===== src/rtl/eth_tx_pkg.sv =====
// Shared definitions for the TX frame path: frame codes (shared with the
// scheduler), framer state encoding and header geometry.
package eth_tx_pkg;

    typedef enum logic [2:0] {
        FRAME_NONE      = 3'b000,
        FRAME_DATA      = 3'b001,
        FRAME_ERR_CMD   = 3'b010,
        FRAME_ERR_DIM   = 3'b011,
        FRAME_ERR_FRAME = 3'b110
    } frame_code_e;

    typedef enum logic [2:0] {
        ST_IDLE = 3'd0,
        ST_HDR  = 3'd1,
        ST_TYPE = 3'd2,
        ST_BODY = 3'd3,
        ST_GAP  = 3'd4
    } fr_state_e;

    localparam int HDR_LEN = 14;

    function automatic logic is_legal_code(input logic [2:0] code);
        case (code)
            FRAME_DATA, FRAME_ERR_CMD, FRAME_ERR_DIM, FRAME_ERR_FRAME: return 1'b1;
            default: return 1'b0;
        endcase
    endfunction

endpackage


===== src/rtl/eth_tx_hdr_mux.sv =====
// Maps a header byte index (0..13) onto the Ethernet II header built from
// the destination MAC, source MAC and ethertype; indices past 13 give 0.
module eth_tx_hdr_mux
    import eth_tx_pkg::*;
#(
    parameter logic [47:0] DST_MAC   = 48'hFFFF_FFFF_FFFF,
    parameter logic [47:0] SRC_MAC   = 48'h0200_0000_0001,
    parameter logic [15:0] ETHERTYPE = 16'h88B5
) (
    input  logic [3:0] idx,
    output logic [7:0] hdr_byte
);

    localparam logic [111:0] HDR = {DST_MAC, SRC_MAC, ETHERTYPE};

    always_comb begin
        hdr_byte = 8'h00;
        for (int i = 0; i < HDR_LEN; i++) begin
            if (idx == 4'(i)) hdr_byte = HDR[111 - 8*i -: 8];
        end
    end

endmodule


===== src/rtl/eth_tx_framer.sv =====
// Pops one frame code from the scheduler queue and serialises a full
// Ethernet II frame (header, type byte, body) as a ready/valid byte stream.
module eth_tx_framer
    import eth_tx_pkg::*;
#(
    parameter logic [47:0] DST_MAC    = 48'hFFFF_FFFF_FFFF,
    parameter logic [47:0] SRC_MAC    = 48'h0200_0000_0001,
    parameter logic [15:0] ETHERTYPE  = 16'h88B5,
    parameter int          DATA_LEN   = 64,
    parameter int          ERR_LEN    = 45,
    parameter int          IFG_CYCLES = 12
) (
    input  logic        clk,
    input  logic        rst_n,
    input  logic [2:0]  frame,
    input  logic        frame_available,
    output logic        read,
    input  logic [7:0]  data_in,
    input  logic        data_valid,
    output logic        data_rd,
    output logic [7:0]  out_data,
    output logic        out_valid,
    output logic        out_sop,
    output logic        out_eop,
    input  logic        out_ready,
    output logic [15:0] frames_sent,
    output logic        frame_dropped
);

    // Stream handshake: a byte moves when out_valid & out_ready in the same
    // cycle; while out_valid is high and out_ready low, data/sop/eop and all
    // counters hold. data_rd pops the show-ahead source only on a transfer.

    fr_state_e   state;
    logic [7:0]  byte_cnt;
    logic [2:0]  ftype;
    logic        pop_hold;
    logic [7:0]  hdr_byte;
    logic        ftype_is_data;
    logic        body_last;
    logic        xfer;

    eth_tx_hdr_mux #(
        .DST_MAC  (DST_MAC),
        .SRC_MAC  (SRC_MAC),
        .ETHERTYPE(ETHERTYPE)
    ) u_hdr_mux (
        .idx     (byte_cnt[3:0]),
        .hdr_byte(hdr_byte)
    );

    assign ftype_is_data = (ftype == FRAME_DATA);
    assign body_last     = ftype_is_data ? (byte_cnt == 8'(DATA_LEN - 1))
                                         : (byte_cnt == 8'(ERR_LEN - 1));
    assign xfer          = out_valid & out_ready;

    // pop_hold blocks a pop in the cycle right after any pop, so a dropped
    // code can never be followed by a back-to-back read.
    always_comb begin
        read          = 1'b0;
        frame_dropped = 1'b0;
        data_rd       = 1'b0;
        out_valid     = 1'b0;
        out_data      = 8'h00;
        out_sop       = 1'b0;
        out_eop       = 1'b0;
        unique case (state)
            ST_IDLE: begin
                read          = rst_n & frame_available & ~pop_hold;
                frame_dropped = read & ~is_legal_code(frame);
            end
            ST_HDR: begin
                out_valid = 1'b1;
                out_data  = hdr_byte;
                out_sop   = (byte_cnt == 8'd0);
            end
            ST_TYPE: begin
                out_valid = 1'b1;
                out_data  = {5'b0, ftype};
            end
            ST_BODY: begin
                if (ftype_is_data) begin
                    out_valid = data_valid;
                    out_data  = data_in;
                    data_rd   = rst_n & data_valid & out_ready;
                end else begin
                    out_valid = 1'b1;
                end
                out_eop = out_valid & body_last;
            end
            ST_GAP: ;
            default: ;
        endcase
    end

    always_ff @(posedge clk) begin
        if (!rst_n) begin
            state       <= ST_IDLE;
            byte_cnt    <= 8'd0;
            ftype       <= 3'd0;
            pop_hold    <= 1'b0;
            frames_sent <= 16'd0;
        end else begin
            pop_hold <= read;
            unique case (state)
                ST_IDLE: begin
                    if (read && is_legal_code(frame)) begin
                        ftype    <= frame;
                        byte_cnt <= 8'd0;
                        state    <= ST_HDR;
                    end
                end
                ST_HDR: begin
                    if (xfer) begin
                        if (byte_cnt == 8'(HDR_LEN - 1)) begin
                            byte_cnt <= 8'd0;
                            state    <= ST_TYPE;
                        end else begin
                            byte_cnt <= byte_cnt + 8'd1;
                        end
                    end
                end
                ST_TYPE: begin
                    if (xfer) begin
                        byte_cnt <= 8'd0;
                        state    <= ST_BODY;
                    end
                end
                ST_BODY: begin
                    if (xfer) begin
                        if (body_last) begin
                            frames_sent <= frames_sent + 16'd1;
                            byte_cnt    <= 8'(IFG_CYCLES);
                            state       <= (IFG_CYCLES == 0) ? ST_IDLE : ST_GAP;
                        end else begin
                            byte_cnt <= byte_cnt + 8'd1;
                        end
                    end
                end
                ST_GAP: begin
                    // Exactly IFG_CYCLES cycles spent here, independent of out_ready.
                    if (byte_cnt <= 8'd1) begin
                        byte_cnt <= 8'd0;
                        state    <= ST_IDLE;
                    end else begin
                        byte_cnt <= byte_cnt - 8'd1;
                    end
                end
                default: begin
                    byte_cnt <= 8'd0;
                    state    <= ST_IDLE;
                end
            endcase
        end
    end

endmodule


===== config.mk =====
export PLATFORM = ihp-sg13g2
export DESIGN_NAME = eth_tx_framer
export DESIGN_NICKNAME = d
export VERILOG_FILES = /design/src/rtl/eth_tx_pkg.sv /design/src/rtl/eth_tx_hdr_mux.sv /design/src/rtl/eth_tx_framer.sv
export SDC_FILE = /design/constraint.sdc
export NUM_CORES = 1
export LEC_CHECK = 0
export ABC_AREA = 1
export CORE_MARGIN = 25
export CORE_UTILIZATION = 55
export DETAILED_ROUTE_END_ITERATION = 10
export DONT_BUFFER_PORTS = 1
export PLACE_DENSITY = 0.72
export SLEW_MARGIN = 40
export SYNTH_ARGS = -nofsm -noshare
export SYNTH_HDL_FRONTEND = slang
export SYNTH_SLANG_ARGS = --single-unit

===== constraint.sdc =====
create_clock -name clk -period 1.75 [get_ports clk]
set_input_delay 0.35 -clock clk [delete_from_list [all_inputs] [get_ports clk]]
set_output_delay 0.35 -clock clk [all_outputs]
set_load 0.1 [all_outputs]

===== ihp-sg13g2_excerpts/config.mk =====
# Excerpt of ihp-sg13g2/config.mk
# The design's config.mk overrides what is set with ?=.
export DONT_USE_CELLS += \
sg13g2_lgcp_1 \
sg13g2_sighold \
sg13g2_slgcp_1 \
sg13g2_dfrbp_2
export MIN_ROUTING_LAYER    ?= Metal2
export MAX_ROUTING_LAYER    ?= Metal5

===== ihp-sg13g2_excerpts/tech.lef =====
# Excerpt of ihp-sg13g2/lef/sg13g2_tech.lef
LAYER Metal1
  TYPE ROUTING ;
  DIRECTION HORIZONTAL ;
  PITCH 0.42 ;
  WIDTH 0.16 ;
END Metal1
LAYER Metal2
  TYPE ROUTING ;
  DIRECTION VERTICAL ;
  PITCH 0.48 ;
  WIDTH 0.20 ;
END Metal2
LAYER Metal3
  TYPE ROUTING ;
  DIRECTION HORIZONTAL ;
  PITCH 0.42 ;
  WIDTH 0.20 ;
END Metal3
LAYER Metal4
  TYPE ROUTING ;
  DIRECTION VERTICAL ;
  PITCH 0.48 ;
  WIDTH 0.20 ;
END Metal4
LAYER Metal5
  TYPE ROUTING ;
  DIRECTION HORIZONTAL ;
  PITCH 0.42 ;
  WIDTH 0.20 ;
END Metal5
# Excerpt of ihp-sg13g2/lef/sg13g2_stdcell.lef
SITE CoreSite
  CLASS CORE ;
  SIZE 0.48 BY 3.78 ;
END CoreSite

===== ihp-sg13g2_excerpts/setRC.tcl =====
# Excerpt of ihp-sg13g2/setRC.tcl
# Resistance in kohm and capacitance in pF, per um of wire. Final timing uses extracted values instead.
set_layer_rc -layer Metal2 -resistance 2.53519E-03 -capacitance 1.69121E-04
set_layer_rc -layer Metal3 -resistance 1.54329E-03 -capacitance 1.82832E-04
set_layer_rc -layer Metal4 -resistance 6.31424E-04 -capacitance 1.66454E-04
set_layer_rc -layer Metal5 -resistance 6.84051E-04 -capacitance 8.57431E-05
set_wire_rc -signal -resistance 2.07259E-03 -capacitance 1.73072E-04
set_wire_rc -clock -resistance 2.48603E-03 -capacitance 1.44812E-04

===== ihp-sg13g2_excerpts/cells.lib =====
/* An excerpt, not the whole library; the values are those that the flow read. It holds, for a
   selection of cell families, the type with the most instances after synthesis of run 1. Some cells
   of the worst setup path after synthesis of run 1 are included. Some of that path's arcs have
   their delay table, with only the index points near the path's slews and loads. Other cells,
   attributes and tables are omitted. */
/* ihp-sg13g2/lib/sg13g2_stdcell_typ_1p20V_25C.lib */
library (sg13g2_stdcell_typ_1p20V_25C) {
  delay_model : table_lookup;
  capacitive_load_unit (1,pf);
  leakage_power_unit : "1pW";
  time_unit : "1ns";
  voltage_unit : "1V";
  input_threshold_pct_fall : 50;
  input_threshold_pct_rise : 50;
  nom_temperature : 25;
  nom_voltage : 1.2;
  output_threshold_pct_fall : 50;
  output_threshold_pct_rise : 50;
  slew_lower_threshold_pct_fall : 20;
  slew_lower_threshold_pct_rise : 20;
  slew_upper_threshold_pct_fall : 80;
  slew_upper_threshold_pct_rise : 80;
  operating_conditions (sg13g2_stdcell_typ_1p20V_25C) {
    process : 1;
    temperature : 25;
    voltage : 1.2;
  }
  lu_table_template (TIMING_DELAY_7x7ds1) {
    variable_1 : input_net_transition;
    variable_2 : total_output_net_capacitance;
  }
  cell (sg13g2_dfrbpq_1) {
    area : 48.9888;
    pin (Q) {
      direction : "output";
      function : "IQ";
      timing () {
        related_pin : "CLK";
        timing_sense : non_unate;
        timing_type : rising_edge;
        cell_rise (TIMING_DELAY_7x7ds1) {
          index_1 ("0.0186, 0.0966, 0.174");
          index_2 ("0.001, 0.0234, 0.039");
          values ( \
            "0.156312, 0.221556, 0.264872", \
            "0.193883, 0.259702, 0.303134", \
            "0.219552, 0.28525, 0.328671" \
          );
        }
      }
    }
    pin (CLK) {
      direction : "input";
      capacitance : 0.00276968;
    }
    pin (D) {
      direction : "input";
      capacitance : 0.00141962;
    }
    pin (RESET_B) {
      direction : "input";
      capacitance : 0.00508666;
    }
    ff (IQ,IQN) {
      clear : "RESET_B'";
      clocked_on : "CLK";
      next_state : "D";
    }
  }
  cell (sg13g2_inv_1) {
    area : 5.4432;
    cell_leakage_power : 63.0032;
    pin (Y) {
      direction : "output";
      function : "!(A)";
      timing () {
        related_pin : "A";
        timing_sense : negative_unate;
        timing_type : combinational;
        cell_fall (TIMING_DELAY_7x7ds1) {
          index_1 ("0.0186, 0.0966, 0.174");
          index_2 ("0.001, 0.0234");
          values ( \
            "0.0198838, 0.0721482", \
            "0.0396842, 0.11785", \
            "0.0504068, 0.151895" \
          );
        }
      }
    }
    pin (A) {
      direction : "input";
      capacitance : 0.00286745;
    }
  }
  cell (sg13g2_nand2_1) {
    area : 7.2576;
    cell_leakage_power : 81.2456;
    pin (Y) {
      direction : "output";
      function : "!(A*B)";
    }
    pin (A) {
      direction : "input";
      capacitance : 0.00288593;
    }
    pin (B) {
      direction : "input";
      capacitance : 0.00297812;
    }
  }
  cell (sg13g2_nand2_2) {
    area : 10.8864;
    pin (Y) {
      direction : "output";
      function : "!(A*B)";
      timing () {
        related_pin : "B";
        timing_sense : negative_unate;
        timing_type : combinational;
        cell_fall (TIMING_DELAY_7x7ds1) {
          index_1 ("0.0186, 0.0966, 0.174");
          index_2 ("0.001, 0.0468, 0.078");
          values ( \
            "0.0335398, 0.133185, 0.199677", \
            "0.0573555, 0.170153, 0.237361", \
            "0.0707263, 0.201703, 0.271956" \
          );
        }
      }
    }
    pin (A) {
      direction : "input";
      capacitance : 0.00559162;
    }
    pin (B) {
      direction : "input";
      capacitance : 0.00571313;
    }
  }
  cell (sg13g2_nor2_1) {
    area : 7.2576;
    cell_leakage_power : 82.9235;
    pin (Y) {
      direction : "output";
      function : "!(A+B)";
      timing () {
        related_pin : "B";
        timing_sense : negative_unate;
        timing_type : combinational;
        cell_rise (TIMING_DELAY_7x7ds1) {
          index_1 ("0.0186, 0.0966");
          index_2 ("0.001, 0.0234");
          values ( \
            "0.0354437, 0.167884", \
            "0.0583183, 0.203188" \
          );
        }
      }
    }
    pin (A) {
      direction : "input";
      capacitance : 0.00304068;
    }
    pin (B) {
      direction : "input";
      capacitance : 0.00291906;
    }
  }
  cell (sg13g2_nor2_2) {
    area : 10.8864;
    pin (Y) {
      direction : "output";
      function : "!(A+B)";
      timing () {
        related_pin : "B";
        timing_sense : negative_unate;
        timing_type : combinational;
        cell_rise (TIMING_DELAY_7x7ds1) {
          index_1 ("0.0186, 0.0966, 0.174");
          index_2 ("0.001, 0.0234");
          values ( \
            "0.0310609, 0.0993172", \
            "0.0515849, 0.133242", \
            "0.062146, 0.161613" \
          );
        }
      }
    }
    pin (A) {
      direction : "input";
      capacitance : 0.00580332;
    }
    pin (B) {
      direction : "input";
      capacitance : 0.00560432;
    }
  }
  cell (sg13g2_nor4_1) {
    area : 10.8864;
    pin (Y) {
      direction : "output";
      function : "!(A+B+C+D)";
      timing () {
        related_pin : "D";
        timing_sense : negative_unate;
        timing_type : combinational;
        cell_rise (TIMING_DELAY_7x7ds1) {
          index_1 ("0.0186, 0.0966");
          index_2 ("0.0648, 0.108");
          values ( \
            "0.827121, 1.33399", \
            "0.854404, 1.36177" \
          );
        }
      }
    }
    pin (A) {
      direction : "input";
      capacitance : 0.00298675;
    }
    pin (B) {
      direction : "input";
      capacitance : 0.003003;
    }
    pin (C) {
      direction : "input";
      capacitance : 0.00297233;
    }
    pin (D) {
      direction : "input";
      capacitance : 0.00283259;
    }
  }
}

* Cells and area after synthesis of run 1, for the excerpt's cell types
** Cells by type
- nor2_1 :: number 41, area 297.6 µm²
- inv_1 :: number 39, area 212.3 µm²
- nand2_1 :: number 34, area 246.8 µm²
- dfrbpq_1 :: number 31, area 1518.7 µm²
- nand2_2 :: number 9, area 98.0 µm²
- nor2_2 :: number 5, area 54.4 µm²
- nor4_1 :: number 3, area 32.7 µm²
- other types (23) :: number 126, area 1244.6 µm²
- all cells :: number 288, area 3705.0 µm²

* Worst setup path after synthesis of run 1, arc by arc
OpenSTA, ideal clock, no wires.
** Launch
- Kind :: register to output
- Clock arrival at the launching flip-flop :: 0.0000 ns
** Arc by arc
- dfrbpq_1 :: timing arc CLK -> Q, edges rise -> rise, slew at the input 0.0000 ns, load 0.0233 pF, cell delay 0.2122 ns
- nand2_2 :: timing arc B -> Y, edges rise -> fall, slew at the input 0.1027 ns, load 0.0228 pF, cell delay 0.1128 ns
- nor2_2 :: timing arc B -> Y, edges fall -> rise, slew at the input 0.0849 ns, load 0.0154 pF, cell delay 0.0997 ns
- inv_1 :: timing arc A -> Y, edges rise -> fall, slew at the input 0.0894 ns, load 0.0146 pF, cell delay 0.0840 ns
- nor2_1 :: timing arc B -> Y, edges fall -> rise, slew at the input 0.0626 ns, load 0.0176 pF, cell delay 0.1514 ns
- inv_1 :: timing arc A -> Y, edges rise -> fall, slew at the input 0.1643 ns, load 0.0122 pF, cell delay 0.0984 ns
- nor4_1 :: timing arc D -> Y, edges fall -> rise, slew at the input 0.0705 ns, load 0.1000 pF, cell delay 1.2585 ns
** End of the path
- Arrival time :: 2.0169 ns
- Required time :: 1.4000 ns
- Path slack :: -0.6169 ns

==> metrics.md, run 1 <==
| Metric | Value |
|---|---|
| Status | `completed` |
| Number of global-route vias before repair | `1949` |
| Area contributors post-synth | `dfrbpq_1 (41%), nor2_1 (8.0%), nand2_1 (6.7%)` |
| Antenna violations before repair | `0` |
| Clock slew at reported path FFs | `0.04 ns` |
| Dpl cell area | `4260 µm²` |
| Final worst-path cycle share | `0.932` |
| CP peak stage delay | `0.21 ns` |
| Critical-path cell list | `inv_4 > nand2_2 > nor2_2 > inv_2 > nor2_2 > inv_2 > o21ai_1 > buf_8` |
| CTS tree | `done` |
| Clock Path Buffers | `2` |
| GP Congestion | `0.569` |
| Power Density | `551 nW/µm²` |
| Area of the die | `17400 µm²` |
| Vias per std cell | `5.36` |
| Final ANT Viol Nets | `0` |
| N_diodes | `0` |
| Routed len/inst | `20.2 µm` |
| Area Overhead vs Synth | `22.0%` |
| Critical path's top delay family | `simple AND/OR/NAND/NOR gates` |
| Die width | `132 µm` |
| Finished Cell Area | `4520 µm²` |
| Sequential-to-total area share from yosys stat | `0.410` |
| Cells after Synth | `288` |
| CP required | `1.40 ns` |
| Row count | `21` |
| RSZ-0062 raised after global routing | `true` |
| Mean Syn Cell Area | `12.9 µm²` |
| Max IR drop VDD | `9.36 mV` |
| Initial Utilization | `0.572` |
| DRC Markers | `0` |
| Num CTS Buffers | `9` |
| N_taps | `0` |
| Worst skew pair latency | `0.21 ns` |
| Max transition margin | `0.810` |
| Fill cell count | `347` |
| First-pass GRT wire length | `11600 µm` |
| DR WL Metal3 | `3190 µm` |
| CP Class | `reg -> out` |
| WL final | `7430 µm` |
| Max FO, Critical Path | `6` |
| Post-synth top area cell | `dfrbpq_1` |
| Final Hold Vio Count | `0` |
| # setup viols final | `0` |
| PortBufs | `0` |
| DRT Metal2 WL | `4060 µm` |
| Num Clock Sinks | `31` |
| Total track usage | `0.0585` |
| Pins over their slew limit | `0` |
| Min Tclk post-route | `1.63 ns` |
| # nets final | `380` |
| Synthesis warning total | `1` |
| Drt first pass iters | `4` |
| Core area | `6480 µm²` |
| Buf+Inv Stages, Crit Path | `4` |
| H-tree depth | `3` |
| Maximum number of pins on one net before global-route repair | `15` |
| Initial DRC count | `92` |
| Count of different cell masters after synthesis | `30` |
| Max Cap Violations | `0` |
| Vias | `1972` |
| Synth Register Bits | `31` |
| Pins over their fanout limit | `0` |
| Slew at the pin closest to its max-slew limit | `0.476 ns` |
| Die Y | `132 µm` |
| Global route total overflow | `0` |
| Lkg Pwr | `140 nW` |
| Worst Setup End Kind | `output port` |
| Worst Clk Skew | `0.00702 ns` |
| Slowest cell on the critical path | `dfrbpq_2` |
| Worst Path Arrival | `1.28 ns` |
| Mapped Area | `3710 µm²` |
| Post-CTS Hold Buffers | `0` |
| Io pins | `46` |
| Final Total Pwr | `2.49 mW` |
| Critical Path Start Type | `flip-flop` |
| Min-Delay Path Class | `in -> reg` |
| Area share of the leading cell type in the synthesized netlist | `0.410` |
| F_max | `0.613 GHz` |
| Clock tree root buffer cell | `buf_4` |
| Max layer used | `Metal4` |
| Metal4 wire length | `187 µm` |
| Placed wire-length estimate | `6020 µm` |
| Share of layout cells above drive strength 1 | `0.182` |
==> Yosys cell counts <==
cell type and n:
a221oi_1 1, buf_1 3, nor2_2 5, nand4_1 5, nor2_1 41, nor2b_1 3
nor2b_2 3, nand2_2 9, nand3b_1 3, xor2_1 1, o21ai_1 21, nand2_1 34
tiehi 1, buf_4 1, inv_4 1, xnor2_1 1, nor3_1 26, nor4_2 2
inv_1 39, a21oi_1 25, nand2b_1 4, a21oi_2 1, a22oi_1 1, nand3_1 9
and3_1 3, and2_1 2, dfrbpq_1 31, nor4_1 3, inv_2 6, nor3_2 3
==> where the power goes <==
part           internal [mW]  total (mW)  switching [mW]
registers               1.05        1.12          0.0616
logic                  0.252       0.980           0.728
clock network          0.222       0.397           0.175
==> logic make-up (layout without fill, tap and decap cells) <==
family / count (synthesis) / after routing / share of synthesized area
AO/OA/AOI/OAI: 49 / 49 / 0.123
XOR/XNOR: 2 / 2 / 0.00784
other: 1 / 31 / 0.00196
AND/OR/NAND/NOR: 155 / 155 / 0.375
flip-flops: 31 / 31 / 0.410
buffers and inverters: 50 / 100 / 0.0818
==> worst reg2reg max path: cells and delay by family, from the launching register on <==
kind / cells / stage delay [ns]
simple gates: 9 / 1.09
flops: 1 / 0.20
compound gates: 1 / 0.11
buf+inv: 1 / 0.04
==> final cells by class <==
| cell class | count | area (µm²) | share of cell area |
|---|---|---|---|
| multi-input cells | 206 | 1920 | 0.425 |
| flip-flops and latches | 31 | 1520 | 0.337 |
| clock inverters | 1 | 5.44 | 0.00120 |
| inverters | 46 | 292 | 0.0646 |
| repair buffers | 39 | 385 | 0.0851 |
| clock buffers | 14 | 167 | 0.0369 |
| tie cells | 31 | 225 | 0.0498 |
==> layer usage <==
layer / track usage / vias up
Metal5: 0 / -
Metal4: 0 / 0
Metal3: 0.0927 / 39
Metal2: 0.147 / 843
Metal1: - / 1090
==> path summary, 6_finish.rpt <==
kind / end / depth (start not counted) / slack [ns] / start
worst max-delay path: out_data[5] / 8 / 0.12 / state[2]$_SDFFE_PN0P_
worst min-delay path: pop_hold$_SDFF_PN0_ / 2 / 0.22 / frame_available
worst max register to register: frames_sent[14]$_SDFFE_PN0P_ / 11 / 0.22 / ftype[2]$_SDFFE_PN0P_
worst min register to register: pop_hold$_SDFF_PN0_ / 1 / 0.28 / pop_hold$_SDFF_PN0_
==> cells in the final DEF (no fill, tap or decap) <==
cell / Yosys / final
a21oi_2: 1 / 3
buf_2: 0 / 7
nand3b_1: 3 / 3
nand2_2: 9 / 9
a22oi_1: 1 / 1
and3_1: 3 / 3
dfrbpq_1: 31 / 28
a21oi_1: 25 / 23
inv_8: 0 / 1
inv_1: 39 / 36
buf_4: 1 / 10
nor2_2: 5 / 8
nor2b_1: 3 / 2
tiehi: 1 / 31
nor3_1: 26 / 26
xnor2_1: 1 / 1
inv_2: 6 / 7
nand3_1: 9 / 9
nor4_2: 2 / 4
nor4_1: 3 / 1
dfrbpq_2: 0 / 3
a221oi_1: 1 / 1
o21ai_1: 21 / 21
nand4_1: 5 / 5
and2_1: 2 / 2
nand2_1: 34 / 34
buf_8: 0 / 5
buf_1: 3 / 31
nand2b_1: 4 / 4
nor2b_2: 3 / 4
nor2_1: 41 / 38
nor3_2: 3 / 3
xor2_1: 1 / 1
inv_4: 1 / 3
==> repair_timing <==
item / in CTS / in global routing
setup buffers: 0 / 3
endpoints found under the setup margin: 0 / 7
resized for setup: 0 / 11
==> through the flow <==
stage / util / setup TNS, ns / hold slack (ns) / setup WS (ns) / instances
after floorplan: - / -1.80 / 0.249 / -0.295 / 318
after global placement: 0.657 / 0 / 0.260 / 0.292 / 350
after detailed placement: 0.657 / 0 / 0.271 / 0.284 / 350
after CTS: 0.684 / 0 / 0.217 / 0.0425 / 365
after global routing: 0.698 / -0.0662 / 0.204 / -0.0409 / 368
final: 0.698 / 0 / 0.223 / 0.119 / 368
==> flip-flops by register name, indices dropped and copies added, names as in the netlist <==
| name | cells |
|---|---|
| pop_hold | 1 |
| byte_cnt | 8 |
| frames_sent | 16 |
| ftype | 3 |
| state | 3 |
No activity file was read; power rests on OpenSTA's default activity.
==> run 2, diff against run 1 <==
--- a/config.mk
+++ b/config.mk
@@ -5,7 +5,6 @@
 export SDC_FILE = /design/constraint.sdc
 export NUM_CORES = 1
 export LEC_CHECK = 0
-export ABC_AREA = 1
 export CORE_MARGIN = 25
 export CORE_UTILIZATION = 55
 export DETAILED_ROUTE_END_ITERATION = 10
==> run 2 against run 1 <==
  * Total power is 33% lower
  * Highest routed layer is now Metal5
  * Fmax increased by 0.16%
  * Largest cell class unchanged
  * Clock skew is 0.0013 ns lower
  * Routed wire length rose by 14%
  * Largest power group unchanged
==> metrics.md, run 2 <==
| Metric | Value |
|---|---|
| CP required | `1.40 ns (about the same)` |
| Io pins | `46 (unchanged)` |
| Worst skew pair latency | `0.22 ns (about the same)` |
| Top reg by flops | `frames_sent` |
| # nets final | `368 (-3.2%)` |
| Post-Place Cells | `341 (-2.6%)` |
| Vias | `2204 (+12%)` |
| Final Total Pwr | `1.66 mW (-33%)` |
| Slew at the pin closest to its max-slew limit | `0.499 ns (+0.0236 ns)` |
| Worst-case reg-to-reg path depth | `8 (-3)` |
| Initial Utilization | `0.588 (+0.0157)` |
| Number of global-route vias before repair | `2210 (+13%)` |
| GP Congestion | `0.559 (-1.9%)` |
| PortBufs | `0 (unchanged)` |
| Lkg Pwr | `144 nW (+2.7%)` |
| Area contributors post-synth | `dfrbpq_1 (39%), o21ai_1 (5.9%), nor2_1 (5.6%)` |
| # setup viols final | `0 (unchanged)` |
| WL final | `8500 µm (+14%)` |
| Global route total overflow | `0 (unchanged)` |
| Cells after Synth | `276 (-4.2%)` |
| Mean Syn Cell Area | `14.0 µm² (+9.1%)` |
| Routed len/inst | `24.2 µm (+20%)` |
| Row count | `21 (unchanged)` |
| Commonest non-fill, non-tap cells in the layout | `buf_1 (33), tiehi (31), dfrbpq_1 (30)` |
| Num Clock Sinks | `31 (unchanged)` |
| Worst Path Arrival | `1.28 ns (about the same)` |
| Synthesis warning total | `1 (unchanged)` |
| Worst Setup End Kind | `output port` |
| Hold_sp | `rst_n` |
| Share of layout cells above drive strength 1 | `0.0969 (-0.0852)` |
| RSZ-0062 raised after global routing | `false` |
| Core area | `6590 µm² (+1.8%)` |
| Worst Clk Skew | `0.00568 ns (-0.00134 ns)` |
| Num CTS Buffers | `9 (unchanged)` |
| Final ANT Viol Nets | `0 (unchanged)` |
| Power Density | `356 nW/µm² (-35%)` |
| Clock Path Buffers | `2 (unchanged)` |
| Antenna violations before repair | `0 (unchanged)` |
| Max Cap Violations | `0 (unchanged)` |
| Clock tree root buffer cell | `buf_4` |
| Hold path depth | `1 (-1)` |
| DRT Metal2 WL | `4280 µm (+5.6%)` |
| Count of different cell masters after synthesis | `31 (+3.3%)` |
| Capture point of the worst reg-to-reg path | `byte_cnt[7]$_SDFFE_PN0P_` |
| Max transition margin | `0.801 (-0.00942)` |
| Mapped Area | `3870 µm² (+4.6%)` |
| Critical-path cell list | `buf_1 > nand2_1 > nor3_2 > buf_2 > a21oi_1 > o21ai_1 > buf_8` |
| Die width | `134 µm (+1.4%)` |
| Maximum number of pins on one net before global-route repair | `13 (-2)` |
| Setup WS post-layout | `0.122 ns (+0.00265 ns)` |
| First-pass GRT wire length | `13800 µm (+19%)` |
| Top Registers | `frames_sent x16, byte_cnt x8` |
| Synth Flop Type | `dfrbpq_1` |
| Pins over their slew limit | `0 (unchanged)` |
| F_max | `0.614 GHz (+0.16%)` |
| Synth Register Bits | `31 (unchanged)` |
| Area Overhead vs Synth | `20.4%` |
| Status | `completed` |
| Pre-CTS worst setup slack | `0.269 ns (-0.0151 ns)` |
| Area of the die | `17900 µm² (+2.8%)` |
| N_taps | `0 (unchanged)` |
| Fill cell count | `316 (-8.9%)` |
| Placed wire-length estimate | `6920 µm (+15%)` |
| Top-count cell post-synth | `dfrbpq_1` |
| Initial DRC count | `112 (+22%)` |
| Hold slack | `0.219 ns (-0.00394 ns)` |
| Slack of the worst reg-to-reg path | `0.25 ns (+0.03 ns)` |
| Min Tclk post-route | `1.63 ns (-0.00265 ns)` |
| DR WL Metal3 | `3800 µm (+19%)` |
| Die Y | `134 µm (+1.4%)` |
| Worst r2r src | `ftype[2]$_SDFFE_PN0P_` |
| Final Non-Filler Cells | `351 (-4.6%)` |
| Drt first pass iters | `4 (unchanged)` |
| H-tree depth | `3 (unchanged)` |
| Commonest cells in the netlist | `dfrbpq_1 (31), nor2_1 (30), o21ai_1 (25)` |
| Max reg flops | `16 (unchanged)` |
| DRC Markers | `0 (unchanged)` |
| Post-synth top area cell | `dfrbpq_1` |
| Final Hold Vio Count | `0 (unchanged)` |
| Max IR drop VDD | `5.43 mV (-42%)` |
| Clock slew at reported path FFs | `0.04 ns (about the same)` |
| Sequential-to-total area share from yosys stat | `0.392 (-0.0178)` |
| Commonest non-fill, non-tap cell in the layout | `buf_1` |
| Slowest cell on the critical path | `dfrbpq_1` |
| N_diodes | `0 (unchanged)` |
| Min-Delay Path Class | `in -> reg` |
| Total track usage | `0.0686 (+0.0102)` |
| CTS tree | `done` |
| Post-CTS setup buffer count | `0 (unchanged)` |
| Area share of the leading cell type in the synthesized netlist | `0.392 (-0.0178)` |
| Max FO, Critical Path | `8 (+2)` |
| Vias per std cell | `6.28 (+17%)` |
| Pins over their fanout limit | `0 (unchanged)` |
| Core Util, Final | `0.708 (+0.00964)` |
| Final worst-path cycle share | `0.930 (-0.00151)` |
| Metal4 wire length | `378 µm (+100%)` |
| CP peak stage delay | `0.23 ns (+0.02 ns)` |
| CP Class | `reg -> out` |
| Critical Path Start Type | `flip-flop` |
| Endpoint of the worst hold path | `byte_cnt[7]$_SDFFE_PN0P_` |
-- run 2: cell count changes in the layout (fill, tap and decap cells not counted), moves of 6 or more --
cell and change:
nor2_1 -12, xnor2_1 +9, nand2_2 -8, nand3_1 +7
inv_1 -17, and2_1 +6, a21o_1 +9, inv_2 -7
nor3_1 -15, nand2_1 -13
-- run 2: worst max-delay path: cells and delay by family (launching register included) --
| kind | cells | cell delay (ns) |
|---|---|---|
| buf+inv | 3 | 0.45 |
| compound gates | 2 | 0.15 |
| flops | 1 | 0.23 |
| simple gates | 2 | 0.24 |
-- run 2: area by class of cell --
type	instances	area, µm²	share of cell area
inverters	18	98.0	0.0210
clock inverters	1	5.44	0.00117
flip-flops and latches	31	1520	0.326
repair buffers	48	532	0.114
tie cells	31	225	0.0482
clock buffers	9	131	0.0280
multi-input cells	213	2150	0.462
-- run 2: report_power, final --
part / internal (mW) / switching (mW) / total [mW]
Sequential: 0.972 / 0.00889 / 0.981
Combinational: 0.0990 / 0.228 / 0.327
Clock: 0.189 / 0.163 / 0.353
-- run 2: routing by layer --
metal,GRT usage,vias to the layer above,part of all wire
Metal5,0,-,0.0033
Metal3,0.108,69,0.45
Metal4,0.00259,4,0.044
Metal2,0.171,1002,0.50
Metal1,-,1129,-
-- run 2: cells by family (layout without fill, tap and decap cells) --
| group | after synthesis | in the layout | share of synthesized area |
|---|---|---|---|
| buffers and inverters | 31 | 76 | 0.0609 |
| multiplexers | 2 | 2 | 0.00937 |
| other | 1 | 31 | 0.00187 |
| XOR/XNOR | 11 | 11 | 0.0412 |
| flip-flops | 31 | 31 | 0.392 |
| AND/OR/NAND/NOR | 133 | 133 | 0.318 |
| AO/OA/AOI/OAI | 67 | 67 | 0.177 |
-- run 2: repair_timing --
item                                    in CTS  in global routing
resized for setup                            0                  5
endpoints found under the setup margin       0                  9
hold endpoints to repair                     0                  0
hold buffers                                 0                  0
-- run 2: through the flow --
| stage | setup TNS [ns] | instance area, µm² |
|---|---|---|
| floorplan | -3.69 | 4120 |
| global placement | 0 | 4510 |
| detailed placement | 0 | 4510 |
| CTS | 0 | 4650 |
| global route | 0 | 4660 |
| finish | 0 | 4660 |
-- run 2: how the worst max path moves through the flow --
stage                                from                       end  slack (ns)  cells past startpoint
detailed placement  state[0]$_SDFFE_PN0P_  byte_cnt[7]$_SDFFE_PN0P_        0.27                      8
finish              state[1]$_SDFFE_PN0P_               out_data[0]        0.12                      7
global route        state[0]$_SDFFE_PN0P_               out_data[1]       0.001                      7
CTS                 state[2]$_SDFFE_PN0P_               out_data[0]        0.04                      7
global placement    state[0]$_SDFFE_PN0P_  byte_cnt[7]$_SDFFE_PN0P_        0.26                      8
floorplan           state[0]$_SDFFE_PN0P_     state[1]$_SDFFE_PN0P_       -0.36                      8
==> run 3, diff against run 2 <==
--- a/config.mk
+++ b/config.mk
@@ -6,10 +6,10 @@
 export NUM_CORES = 1
 export LEC_CHECK = 0
 export CORE_MARGIN = 25
-export CORE_UTILIZATION = 55
+export CORE_UTILIZATION = 48
 export DETAILED_ROUTE_END_ITERATION = 10
 export DONT_BUFFER_PORTS = 1
-export PLACE_DENSITY = 0.72
+export MAX_ROUTING_LAYER = Metal4
 export SLEW_MARGIN = 40
 export SYNTH_ARGS = -nofsm -noshare
 export SYNTH_HDL_FRONTEND = slang
==> run 3 against run 2 <==
  * Global-route usage grew 1.8 points
  * Clock-buffer cell count stayed put
  * Core utilization is 9.5 points lower
  * Critical endpoint is now out_eop
  * Largest cell class unchanged
==> metrics.md, run 3 (synthesis results as in run 2) <==
| Metric | Value |
|---|---|
| Num CTS Buffers | `9 (unchanged)` |
| Core Util, Final | `0.613 (-0.0945)` |
| CP required | `1.40 ns (about the same)` |
| H-tree depth | `3 (unchanged)` |
| Area of the die | `19600 µm² (+9.0%)` |
| Slew at the pin closest to its max-slew limit | `0.494 ns (-0.00570 ns)` |
| Max reg flops | `16 (unchanged)` |
| CP startpoint | `state[0]$_SDFFE_PN0P_` |
| Lkg Pwr | `206 nW (+44%)` |
| Die width | `140 µm (+4.4%)` |
| Commonest non-fill, non-tap cell in the layout | `buf_1` |
| Initial Utilization | `0.499 (-0.0886)` |
| F_max | `0.604 GHz (-1.6%)` |
| Initial DRC count | `144 (+29%)` |
| Final ANT Viol Nets | `0 (unchanged)` |
| Final Total Pwr | `1.69 mW (+1.8%)` |
| Sequential cell area | `1520 µm² (-0.12%)` |
| Pins over their fanout limit | `0 (unchanged)` |
| Clock Path Buffers | `2 (unchanged)` |
| Vias per std cell | `6.28 (about the same)` |
| Min-Delay Path Class | `in -> reg` |
| Final Hold Vio Count | `0 (unchanged)` |
| Vias | `2256 (+2.4%)` |
| Final setup TNS | `0 ns (unchanged)` |
| PortBufs | `0 (unchanged)` |
| Worst skew pair latency | `0.23 ns (about the same)` |
| Global route total overflow | `0 (unchanged)` |
| Area Overhead vs Synth | `22.9%` |
| Maximum number of pins on one net before global-route repair | `13 (unchanged)` |
| Clock slew at reported path FFs | `0.04 ns (about the same)` |
| Core area | `7760 µm² (+18%)` |
| Worst r2r src | `state[0]$_SDFFE_PN0P_` |
| Max IR drop VDD | `3.76 mV (-31%)` |
| Worst Clk Skew | `0.00823 ns (+0.00255 ns)` |
| Post-CTS Hold Buffers | `0 (unchanged)` |
| Max Cap Violations | `0 (unchanged)` |
| Io pins | `46 (unchanged)` |
| Metal4 Resource Use GR | `0 (-0.00259)` |
| # setup viols final | `0 (unchanged)` |
| Num Clock Sinks | `31 (unchanged)` |
| Clock tree root buffer cell | `buf_4` |
| Top Registers | `frames_sent x16, byte_cnt x8` |
| Pins over their slew limit | `0 (unchanged)` |
| Commonest non-fill, non-tap cells in the layout | `buf_1 (38), dfrbpq_1 (31), tiehi (31)` |
| Routed len/inst | `24.7 µm (+2.0%)` |
| WL final | `8860 µm (+4.3%)` |
| Capture point of the worst reg-to-reg path | `byte_cnt[3]$_SDFFE_PN0P_` |
| Final worst-path cycle share | `0.945 (+0.0150)` |
| Grt Metal2 use | `0.160 (-0.0108)` |
| DRC Markers | `0 (unchanged)` |
| Placed wire-length estimate | `6940 µm (+0.42%)` |
| GP Congestion | `0.682 (+22%)` |
| Row count | `23 (+9.5%)` |
| Worst-case reg-to-reg path depth | `9 (+1)` |
| Share of layout cells above drive strength 1 | `0.111 (+0.0146)` |
| Max transition margin | `0.803 (+0.00227)` |
| Fill cell count | `440 (+39%)` |
| Hold path depth | `2 (+1)` |
| Min Tclk post-route | `1.65 ns (+0.0262 ns)` |
| Top reg by flops | `frames_sent` |
| Total track usage | `0.0866 (+0.0180)` |
| Die Y | `140 µm (+4.4%)` |
| CP endpoint | `out_eop` |
| Multi-input logic area | `2160 µm² (+0.34%)` |
| # nets final | `376 (+2.2%)` |
| GRT Max-Usage Layer | `Metal2` |
| Antenna violations before repair | `0 (unchanged)` |
| N_taps | `0 (unchanged)` |
| Number of global-route vias before repair | `2122 (-4.0%)` |
| Power Density | `355 nW/µm² (-0.24%)` |
| First-pass GRT wire length | `13500 µm (-2.4%)` |
| CTS tree | `done` |
| Critical Path Start Type | `flip-flop` |
| Max FO, Critical Path | `6 (-2)` |
| Status | `completed` |
| CP Class | `reg -> out` |
| Metal3 Resource Use GR | `0.0967 (-0.0117)` |
| Worst Setup End Kind | `output port` |
| N_diodes | `0 (unchanged)` |
| Slack of the worst reg-to-reg path | `0.17 ns (-0.08 ns)` |
| Drt first pass iters | `4 (unchanged)` |
| Worst Path Arrival | `1.30 ns (+0.02 ns)` |
run 3: worst max-delay path, stage by stage (launching register included):
cell and delay (ns):
dfrbpq_1 0.22, buf_2 0.12, nor2b_2 0.14, buf_2 0.12
nand4_1 0.13, nor4_2 0.19, buf_8 0.16
run 3: what timing repair did:
item	CTS	global route
resized for setup	3	10
setup buffers	1	6
endpoints found under the setup margin	9	10
pin swaps	0	3
run 3: area by class of cell:
cell class	count	area share
Clock buffer	9	0.0274
Clock inverter	1	0.00114
Inverter	18	0.0210
Multi-Input combinational cell	213	0.454
Sequential cell	31	0.319
Tie cell	31	0.0473
Timing Repair Buffer	56	0.130
run 3: layer usage:
layer	vias up	part of all wire	wire length (µm)
Metal1	1143	-	-
Metal2	1014	0.51	4490
Metal3	99	0.44	3900
Metal4	0	0.053	470
Metal5	-	0	0
run 3: how the worst min path moves through the flow:
stage | end | slack, ns | from
floorplan | pop_hold$_SDFF_PN0_ | 0.25 | pop_hold$_SDFF_PN0_
global placement | pop_hold$_SDFF_PN0_ | 0.26 | pop_hold$_SDFF_PN0_
detailed placement | pop_hold$_SDFF_PN0_ | 0.27 | pop_hold$_SDFF_PN0_
CTS | ftype[0]$_SDFFE_PN0P_ | 0.21 | rst_n
global route | byte_cnt[7]$_SDFFE_PN0P_ | 0.20 | rst_n
finish | ftype[0]$_SDFFE_PN0P_ | 0.21 | rst_n
run 3: report_power, final:
group          total, mW  internal [mW]  switching, mW
Clock              0.366          0.189          0.177
Sequential         0.978          0.971        0.00700
Combinational      0.346          0.108          0.238
run 3: through the flow:
stage                     instance area (µm²)  setup WS (ns)  hold slack, ns  cells
after floorplan                          4120         -0.364           0.250    306
after global placement                   4520          0.110           0.262    342
after detailed placement                 4520          0.148           0.267    342
after CTS                                4670         0.0246           0.209    353
after global routing                     4760       -0.00254           0.203    359
final                                    4760         0.0955           0.212    359
